**config.mk**
```make
export PLATFORM = asap7
export DESIGN_NAME = req_debounce
export DESIGN_NICKNAME = d
export VERILOG_FILES = /design/src/rtl/req_debounce.sv
export SDC_FILE = /design/constraint.sdc
export NUM_CORES = 1
export LEC_CHECK = 0
export ABC_AREA = 1
export BUFFER_PORTS_ARGS = -buffer_cell BUFx2_ASAP7_75t_R
export CORE_MARGIN = 1
export CORE_UTILIZATION = 30
export CORNER = BC
export CTS_CLUSTER_SIZE = 40
export DETAILED_ROUTE_END_ITERATION = 7
export GPL_ROUTABILITY_DRIVEN = 1
export PLACE_DENSITY = 0.57
export SYNTH_ARGS = -nofsm -noshare
export SYNTH_HDL_FRONTEND = slang
export SYNTH_SLANG_ARGS = --single-unit
```
**constraint.sdc**
```tcl
# times in ps, capacitances in fF
create_clock -name clk -period 160 [get_ports clk]
set_input_delay 32 -clock clk [delete_from_list [all_inputs] [get_ports clk]]
set_output_delay 32 -clock clk [all_outputs]
set_load 0.5 [all_outputs]
```
**src/rtl/req_debounce.sv**
```systemverilog
// req_debounce: two-flop synchronizer plus stability qualifier for a request vector,
// with follow/sticky-OR output modes and a one-cycle update pulse. Rev 1.0
`default_nettype none

module req_debounce #(
  parameter int  OUTPUT_LEN = 2,
  parameter int  DEB_CYCLES = 4,
  localparam int W          = 1 << OUTPUT_LEN
) (
  input  logic         clk,
  input  logic         rst_n,
  input  logic [W-1:0] sw,
  input  logic         en_in,
  input  logic         latch_mode,
  input  logic         clr,
  output logic [W-1:0] x,
  output logic         en,
  output logic         upd,
  output logic         busy
);

  localparam int              CNT_W      = $clog2(DEB_CYCLES + 1);
  localparam logic [CNT_W-1:0] C_CNT_LAST = CNT_W'(DEB_CYCLES - 1);
  localparam logic [0:0]      S_IDLE     = 1'b0;
  localparam logic [0:0]      S_COUNT    = 1'b1;

  logic [W-1:0]     r_sw_s1, r_sw_s2;
  logic             r_en_s1, r_en_s2;
  logic [W-1:0]     r_cand, r_stable, r_x;
  logic [CNT_W-1:0] r_cnt;
  logic [0:0]       r_state;
  logic             r_upd;

  logic [0:0]       w_state_nxt;
  logic [W-1:0]     w_cand_nxt, w_stable_nxt, w_x_nxt;
  logic [CNT_W-1:0] w_cnt_nxt;
  logic             w_accept;

  always_ff @(posedge clk) begin
    if (!rst_n) begin
      r_sw_s1  <= '0;
      r_sw_s2  <= '0;
      r_en_s1  <= 1'b0;
      r_en_s2  <= 1'b0;
      r_cand   <= '0;
      r_cnt    <= '0;
      r_stable <= '0;
      r_x      <= '0;
      r_upd    <= 1'b0;
      r_state  <= S_IDLE;
    end else begin
      r_sw_s1  <= sw;
      r_sw_s2  <= r_sw_s1;
      r_en_s1  <= en_in;
      r_en_s2  <= r_en_s1;
      r_cand   <= w_cand_nxt;
      r_cnt    <= w_cnt_nxt;
      r_stable <= w_stable_nxt;
      r_x      <= w_x_nxt;
      r_upd    <= (w_x_nxt != r_x);
      r_state  <= w_state_nxt;
    end
  end

  // A new synchronized pattern always restarts qualification, even mid-count.
  always_comb begin
    w_state_nxt = r_state;
    w_cand_nxt  = r_cand;
    w_cnt_nxt   = r_cnt;
    w_accept    = 1'b0;
    if (r_sw_s2 != r_cand) begin
      w_cand_nxt  = r_sw_s2;
      w_cnt_nxt   = '0;
      w_state_nxt = S_COUNT;
    end else if (r_state == S_COUNT) begin
      if (r_cnt == C_CNT_LAST) begin
        w_accept    = 1'b1;
        w_state_nxt = S_IDLE;
      end else begin
        w_cnt_nxt = r_cnt + CNT_W'(1);
      end
    end
  end

  always_comb begin
    w_stable_nxt = w_accept ? r_cand : r_stable;
    w_x_nxt      = r_x;
    busy         = (r_state == S_COUNT);
    if (latch_mode) begin
      // Clear-with-accept loads the new pattern alone rather than OR-ing with old x.
      if (w_accept)
        w_x_nxt = clr ? r_cand : (r_x | r_cand);
      else if (clr)
        w_x_nxt = '0;
    end else if (w_accept) begin
      w_x_nxt = w_stable_nxt;
    end
  end

  assign x   = r_x;
  assign en  = r_en_s2;
  assign upd = r_upd;

endmodule

`default_nettype wire

```
# ---- Yosys cells after proc, flatten, opt, wreduce, memory -nomap -nowiden
# Index checks and enable logic that the tools add are counted.
dict set report totals {
  reg_bits 27
  in_bits 9
  out_inout_bits 7
}
dict set report op_classes {
  add_sub_neg 1
  eq_ne 3
  mux 12
  bitwise_logic 3
  n_reduce_logical 2
}
# cell count
set ops {}
lappend ops {{$mux W4} 6}
lappend ops {{$ne A4 B4 Y1} 2}
lappend ops {{$mux W1} 6}
lappend ops {{$or A4 B4 Y4} 1}
lappend ops {{$add A3 B1 Y3 const B} 1}
lappend ops {{$eq A3 B2 Y1 const B} 1}
lappend ops {{$not A1 Y1} 2}
lappend ops {{$reduce_and A2 Y1} 1}
lappend ops {{$reduce_or A2 Y1} 1}

# ---- Logic depth before layout (Yosys ltp)
# Gate-level depths: netlist of run 1.
dict set report logic_depth {
  word_depth 8
  mapped_depth 9
}

# ---- Least setup slack after synthesis of run 1
# Ideal clock, no wire load.
dict set report synth_timing {
  path_kind {reg-to-reg}
  start {register r_cand[0]}
  end {register r_upd, in the netlist upd}
  setup_time_ps 14.0
  arrival_ps 156.6
  slack_ps -10.6
  stages_incl_launch_ff 8
  n_path_buf 0
  period_less_slack_ps 170.6
  path_cell_list {DFFHQNx1 -> XNOR2x1 -> NAND2x2 -> OR4x1 -> AND2x2 -> NOR2x1 -> NOR2x1 -> AOI21x1}
}
dict set report synth_via {
  elab_chain_cells 6
  word_cells_on_any_way 9
  classes_between {eq/ne: 2; mux: 6; bitwise: 1}
}
# element line_no
set synth_rtl {}
lappend synth_rtl {{start: declaration} 29} ;# logic [W-1:0] r_cand, r_stable, r_x;
lappend synth_rtl {{start signal: assignment} 56} ;# r_cand <= w_cand_nxt;
lappend synth_rtl {{$ne A4 B4 Y1} 71} ;# if (r_sw_s2 != r_cand) begin
lappend synth_rtl {{$mux W1} 71}
lappend synth_rtl {{$mux W4} 86} ;# w_stable_nxt = w_accept ? r_cand : r_stable;
lappend synth_rtl {{$mux W4} 95} ;# end else if (w_accept) begin
lappend synth_rtl {{$mux W4 (*)} 89} ;# if (latch_mode) begin
lappend synth_rtl {{$ne A4 B4 Y1 (*)} 60} ;# r_upd <= (w_x_nxt != r_x);
lappend synth_rtl {{end signal: assignment} 60}
lappend synth_rtl {{end: declaration} 32} ;# logic r_upd;
# Every way passes the cells marked *; elsewhere a longest branch is shown, timed or not.
# A chain may end at the register's enable or synchronous reset.

# ---- Worst setup path in the final report of run 1
dict set report layout_timing {
  start {register r_sw_s2[3]}
  end {register r_upd, in the netlist upd}
}
dict set report layout_via {
  elab_chain_cells 6
  word_cells_on_any_way 7
  classes_between {eq/ne: 2; mux: 5}
}
# element line_no
set layout_rtl {}
lappend layout_rtl {{start: declaration} 27} ;# logic [W-1:0] r_sw_s1, r_sw_s2;
lappend layout_rtl {{start signal: assignment} 53} ;# r_sw_s2 <= r_sw_s1;
lappend layout_rtl {{$ne A4 B4 Y1 (*)} 71}
lappend layout_rtl {{$mux W1 (*)} 71}
lappend layout_rtl {{$mux W4} 86}
lappend layout_rtl {{$mux W4} 95}
lappend layout_rtl {{$mux W4 (*)} 89}
lappend layout_rtl {{$ne A4 B4 Y1 (*)} 60}
# Marks and branches as above.

==> flow_summary.toml, run 1 <==
[run_status]
status = "finished with violations"
violations = "setup timing"

[synth]
syn_nets = 124
syn_area_um2 = 16.0
synth.avg_cell_area_um2 = 0.139
yosys-top-cells-area = "DFFHQNx1 (42%), NOR2x1 (13%), AOI21x1 (7.3%)"
synthMostInstantiatedCell = "NOR2x1"
synth_common_cells = "NOR2x1 (24), DFFHQNx1 (23), INVx1 (15)"
seq_area_frac_synth_pct = 42.0
ys_seq_elements = 23
yosys.area.top_type = "DFFHQNx1"
synth_cell_types = 21
ys.flop_type = "DFFHQNx1"
synth_top_area_share_pct = 42.0
async_flop_share_pct = 0
netlist_instances = 115
yosysWarningCount = 1

[pwr]
power_leakage_nw = 14.3
irDropWorstVdd_uv = 4790
p_total_uw = 481
power_density_mw_per_mm2 = 22500

[global_route]
grt-ovfl-total = 0
grt_pass1_vias = 960
grt_pass1_wl_um = 385
grt.total_usage_pct = 3.49
grt_max_degree = 16

[worst_setup_path]
critPathKind = "flip-flop to flip-flop"
cp.arrival_ps = 200
regToRegSetupSlack_ps = -14
critPathMaxStageDelay_ps = 51
critPathTopFamily = "simple AND/OR/NAND/NOR gates"
cp_max_fo = 6
r2r-end = "upd$_SDFF_PN0_"
slowest_stage = "DFFHQNx1"
end_kind = "flip-flop"
cp.buffers_inverters = 1
r2r_cells = 9
timing.rr.start = "r_sw_s2[3]$_SDFF_PN0_"
crit_chain = "XNOR2x1, NAND2x2, NOR3x2, NOR2x2, INVx3, AOI21x1, NOR2x1, NOR2x1, AOI21x1"
cp.required_ps = 186
start_kind = "flip-flop"
cp.depth = 9

[clock_network]
clk_latency_ps = 37
h-tree-depth = 1
cts_num_sinks = 23
path_clk_slew_ps = 32
cts_buffers = 3
postCtsHoldBufs = 0
cts_max_path_buffers = 2
ctsRootBufferMaster = "BUFx2"
tritoncts = "built"

[sta]
period_share_pct = 109
slew_headroom_pct = 86.3
drv_slew = 0
tightestPinTransition_ps = 43.9
setup-tns-final_ps = -28.3
fmax_mhz = 5730
setup_viol = 7
hold_viol = 0
fin_worst_skew_ps = 3.79
fin_crit_ps = 174
fin_ws_ps = -14.4
rsz0062_at_grt = "yes"

[placed_design]
dpl.hpwl_um = 182
place_inst = 196
place_area_um2 = 19.8
gp_congestion = 0.502
port_buffers = 15

[routing]
ant_nets = 0
dr.pass1.iters = 2
drt_iter0_markers = 2
viasPerCell = 4.63
vias = 959
wire_per_inst_um = 1.09
wl_um = 225
drc = 0

[worst_hold_path]
min_to = "r_sw_s1[3]$_SDFF_PN0_"
hold_depth = 2
min_path_type = "input port to flip-flop"
hold_start = "sw[3]"

[floorplanning]
die_x_um = 9.29
core_um2 = 50.8
start_util_pct = 31.4
dieArea_um2 = 86.3
die-height_um = 9.29
boundaryPins = 16
rows = 26

[cells_and_area]
instances_no_fill = 207
drive_above_1_share_pct = 47.7
diodes = 0
post-route-util_pct = 42.0
final_area_um2 = 21.3
nets = 165
syn2layout_area_growth_pct = 33.7

[job]
maxCapViolCount = 0
cell families after synthesis:
kind of cell / Yosys count / synth area share, %
buffers and inverters: 18 / 5.30
DFF: 23 / 42.0
and+or+nand+nor: 45 / 29.3
AOI/OAI and AO/OA: 20 / 14.0
xor gates and xnor gates: 9 / 9.41
layout by cell type, fill, tap and decap left out, drive strengths merged:
cell type	n
AOI21	10
AND2	8
OAI21	1
AND3	4
NOR3	1
INV	17
NOR2	26
XNOR2	5
NAND3	2
OA21	7
XOR2	4
OA211	2
OR4	1
BUF	41
DFFHQN	23
NAND2	3
power by group:
part           internal [mW]  switching (mW)
registers              0.223         0.00584
clock network          0.109          0.0723
logic                 0.0371          0.0339
total                  0.369           0.112
timing repair:
item | in CTS | in global routing
setup endpoints to repair | 5 | 8
setup buffers | 6 | 1
pin swaps | 6 | 11
gates resized for setup | 3 | 0
worst max-delay path by stage:
| stage | startpoint | end | slack [ps] |
|---|---|---|---|
| CTS | r_cand[0]$_SDFFE_PN0P_ | upd$_SDFF_PN0_ | -14 |
| floorplan | r_sw_s2[2]$_SDFF_PN0_ | upd$_SDFF_PN0_ | -10 |
| detailed placement | r_cand[1]$_SDFFE_PN0P_ | upd$_SDFF_PN0_ | -15 |
| global placement | r_cand[1]$_SDFFE_PN0P_ | upd$_SDFF_PN0_ | -16 |
| global route | r_cand[0]$_SDFFE_PN0P_ | upd$_SDFF_PN0_ | -21 |
| finish | r_sw_s2[3]$_SDFF_PN0_ | upd$_SDFF_PN0_ | -14 |
routing by layer:
metal	global-route usage (%)	routed length (µm)
M5	1.08	4
M3	6.95	109
M6	0	0
M4	1.92	15
M7	0	0
M2	7.05	96
sequential cells by signal (all words and copies together), names as in the netlist:
| signal | count |
|---|---|
| x | 4 |
| busy | 1 |
| r_sw_s2 | 4 |
| r_en_s1 | 1 |
| r_cnt | 3 |
| upd | 1 |
| r_sw_s1 | 4 |
| r_cand | 4 |
| en | 1 |
worst register-to-register path: cells and delay by family (launching register included):
family / cells / stage delay (ps)
AND/OR/NAND/NOR: 5 / 61
flip-flops: 1 / 51
XOR/XNOR: 1 / 23
AO/OA/AOI/OAI: 2 / 18
buffers and inverters: 1 / 10
area by class of cell:
type	count	area, µm²
repair buffers	37	3.02
fillers	265	29.5
multi-input cells	74	8.65
well taps	52	1.52
clock buffers	4	0.656
flip-flops and latches	23	6.71
inverters	17	0.787
through the flow:
| step | hold WS [ps] | setup slack [ps] |
|---|---|---|
| finish | 3.23 | -14.4 |
| global route | 0.515 | -20.8 |
| CTS | 2.32 | -14.4 |
| detailed placement | 33.1 | -14.6 |
| global placement | 33.0 | -15.6 |
| floorplan | 32.8 | -9.99 |
(Power assumes the default switching activity.)
==> inputs of run 2 (changes only) <==
REMOVE_ABC_BUFFERS = 1   (was unset)
==> flow_summary.toml, run 2 (synthesis results as in run 1) <==
[sta]
period_share_pct = 109
fin_ws_ps = -14.1
tightestPinTransition_ps = 37.6
hold_viol = 0
drv_slew = 0
fin_worst_skew_ps = 3.14
whs_ps = 3.47
setup-tns-final_ps = -33.6
slew_headroom_pct = 88.3
setup_viol = 5
rsz0062_at_grt = "yes"
fin_crit_ps = 174
fmax_mhz = 5740

[routing]
wl_um = 228
dr.pass1.iters = 4
drt_iter0_markers = 9
wl_m4_um = 14
wire_per_inst_um = 1.12
viasPerCell = 4.61
wl_m2_um = 96
drc = 0
vias = 940
routed-wl-m3_um = 114
ant_nets = 0

[cells_and_area]
drive_above_1_share_pct = 44.7
mostFrequentLayoutCells = "NOR2x1 (24), DFFHQNx1 (23), BUFx3 (19)"
instances_no_fill = 204
syn2layout_area_growth_pct = 30.5
diodes = 0
final_common_cell = "NOR2x1"
nFillCells = 268
nets = 162

[global_route]
grt_pass1_vias = 970
grt_max_degree = 15
grt.total_usage_pct = 3.59
grt-ovfl-total = 0
grt_pass1_wl_um = 399

[clock_network]
path_clk_slew_ps = 31
clk_latency_ps = 37
cts_num_sinks = 23
cts_buffers = 3
tritoncts = "built"
h-tree-depth = 1
ctsRootBufferMaster = "BUFx2"
cts_max_path_buffers = 2

[worst_setup_path]
cp_max_fo = 6
crit_chain = "XNOR2x1, NAND2x2, NOR3x2, NOR2x2, INVx3, AOI21x1, NOR2x1, NOR2x1, AOI21x1"
cp.buffers_inverters = 1
cp.required_ps = 187
cp.depth = 9
start_kind = "flip-flop"
cp.arrival_ps = 201
critPathKind = "flip-flop to flip-flop"
critPathTopFamily = "simple AND/OR/NAND/NOR gates"
slowest_stage = "DFFHQNx1"
end_kind = "flip-flop"
critPathMaxStageDelay_ps = 51
r2r_cells = 9

[pwr]
power_switching_uw = 109
power_leakage_nw = 13.6
p_int_uw = 366
p_sw_share_pct = 23.0
p_clk_share_pct = 38.1
irDropWorstVdd_uv = 5020
power_density_mw_per_mm2 = 22800
pwr-share-seq_pct = 48.2
comb_power_share_pct = 13.7

[job]
maxCapViolCount = 0

[placed_design]
gp_congestion = 0.522
dpl.hpwl_um = 187
port_buffers = 15
place_inst = 196

[run_status]
status = "finished with violations"
violations = "setup timing"

[worst_hold_path]
min_path_type = "input port to flip-flop"
hold_depth = 2

[floorplanning]
start_util_pct = 31.4
boundaryPins = 16
die_x_um = 9.29
rows = 26
die-height_um = 9.29
dieArea_um2 = 86.3
core_um2 = 50.8
==> run 2: worst paths after layout <==
kind / startpoint / endpoint / slack [ps]
max: r_sw_s2[2]$_SDFF_PN0_ / upd$_SDFF_PN0_ / -14
min: en_in / r_en_s1$_SDFF_PN0_ / 3
max reg2reg: r_sw_s2[2]$_SDFF_PN0_ / upd$_SDFF_PN0_ / -14
min reg2reg: r_sw_s1[2]$_SDFF_PN0_ / r_sw_s2[2]$_SDFF_PN0_ / 34
==> run 2: layout make-up <==
class	count	area, µm²	area share, %
Multi-Input combinational cell	74	8.40	40.3
Sequential cell	23	6.71	32.2
Timing Repair Buffer	34	2.76	13.2
Tap cell	52	1.52	7.28
Clock buffer	4	0.656	3.15
Inverter	17	0.787	3.78
==> run 2: power by group through the flow <==
stage                     registers, mW  logic (mW)  clock network (mW)
after floorplan                   0.239      0.0396                   0
after global placement            0.237      0.0632                   0
after CTS                         0.229      0.0659               0.184
final                             0.229      0.0651               0.181
after global routing              0.230      0.0680               0.191
after detailed placement          0.237      0.0640                   0
==> run 2: metrics by stage <==
step	setup WS [ps]	total power, mW	instance area [µm²]	util [%]
after floorplan	-10.4	0.278	15.9	-
after global placement	-13.6	0.300	19.8	39.0
after detailed placement	-15.3	0.301	19.8	39.0
after CTS	-15.1	0.480	20.8	41.0
after global routing	-21.9	0.488	20.8	41.0
final	-14.1	0.475	20.8	41.0
==> run 2: routing by layer <==
layer / share of wire (%) / GRT usage (%)
M2: 42 / 7.52
M3: 50 / 7.20
M4: 6.1 / 2.06
M5: 0.88 / 0.636
M6: 0 / 0
M7: 0 / 0
==> run 2: repair_timing <==
action | 4_1_cts | 5_1_grt
setup buffers | 4 | 0
hold buffers | 0 | 0
endpoints found under the setup margin | 5 | 5
pin swaps | 3 | 1
resized for setup | 1 | 0
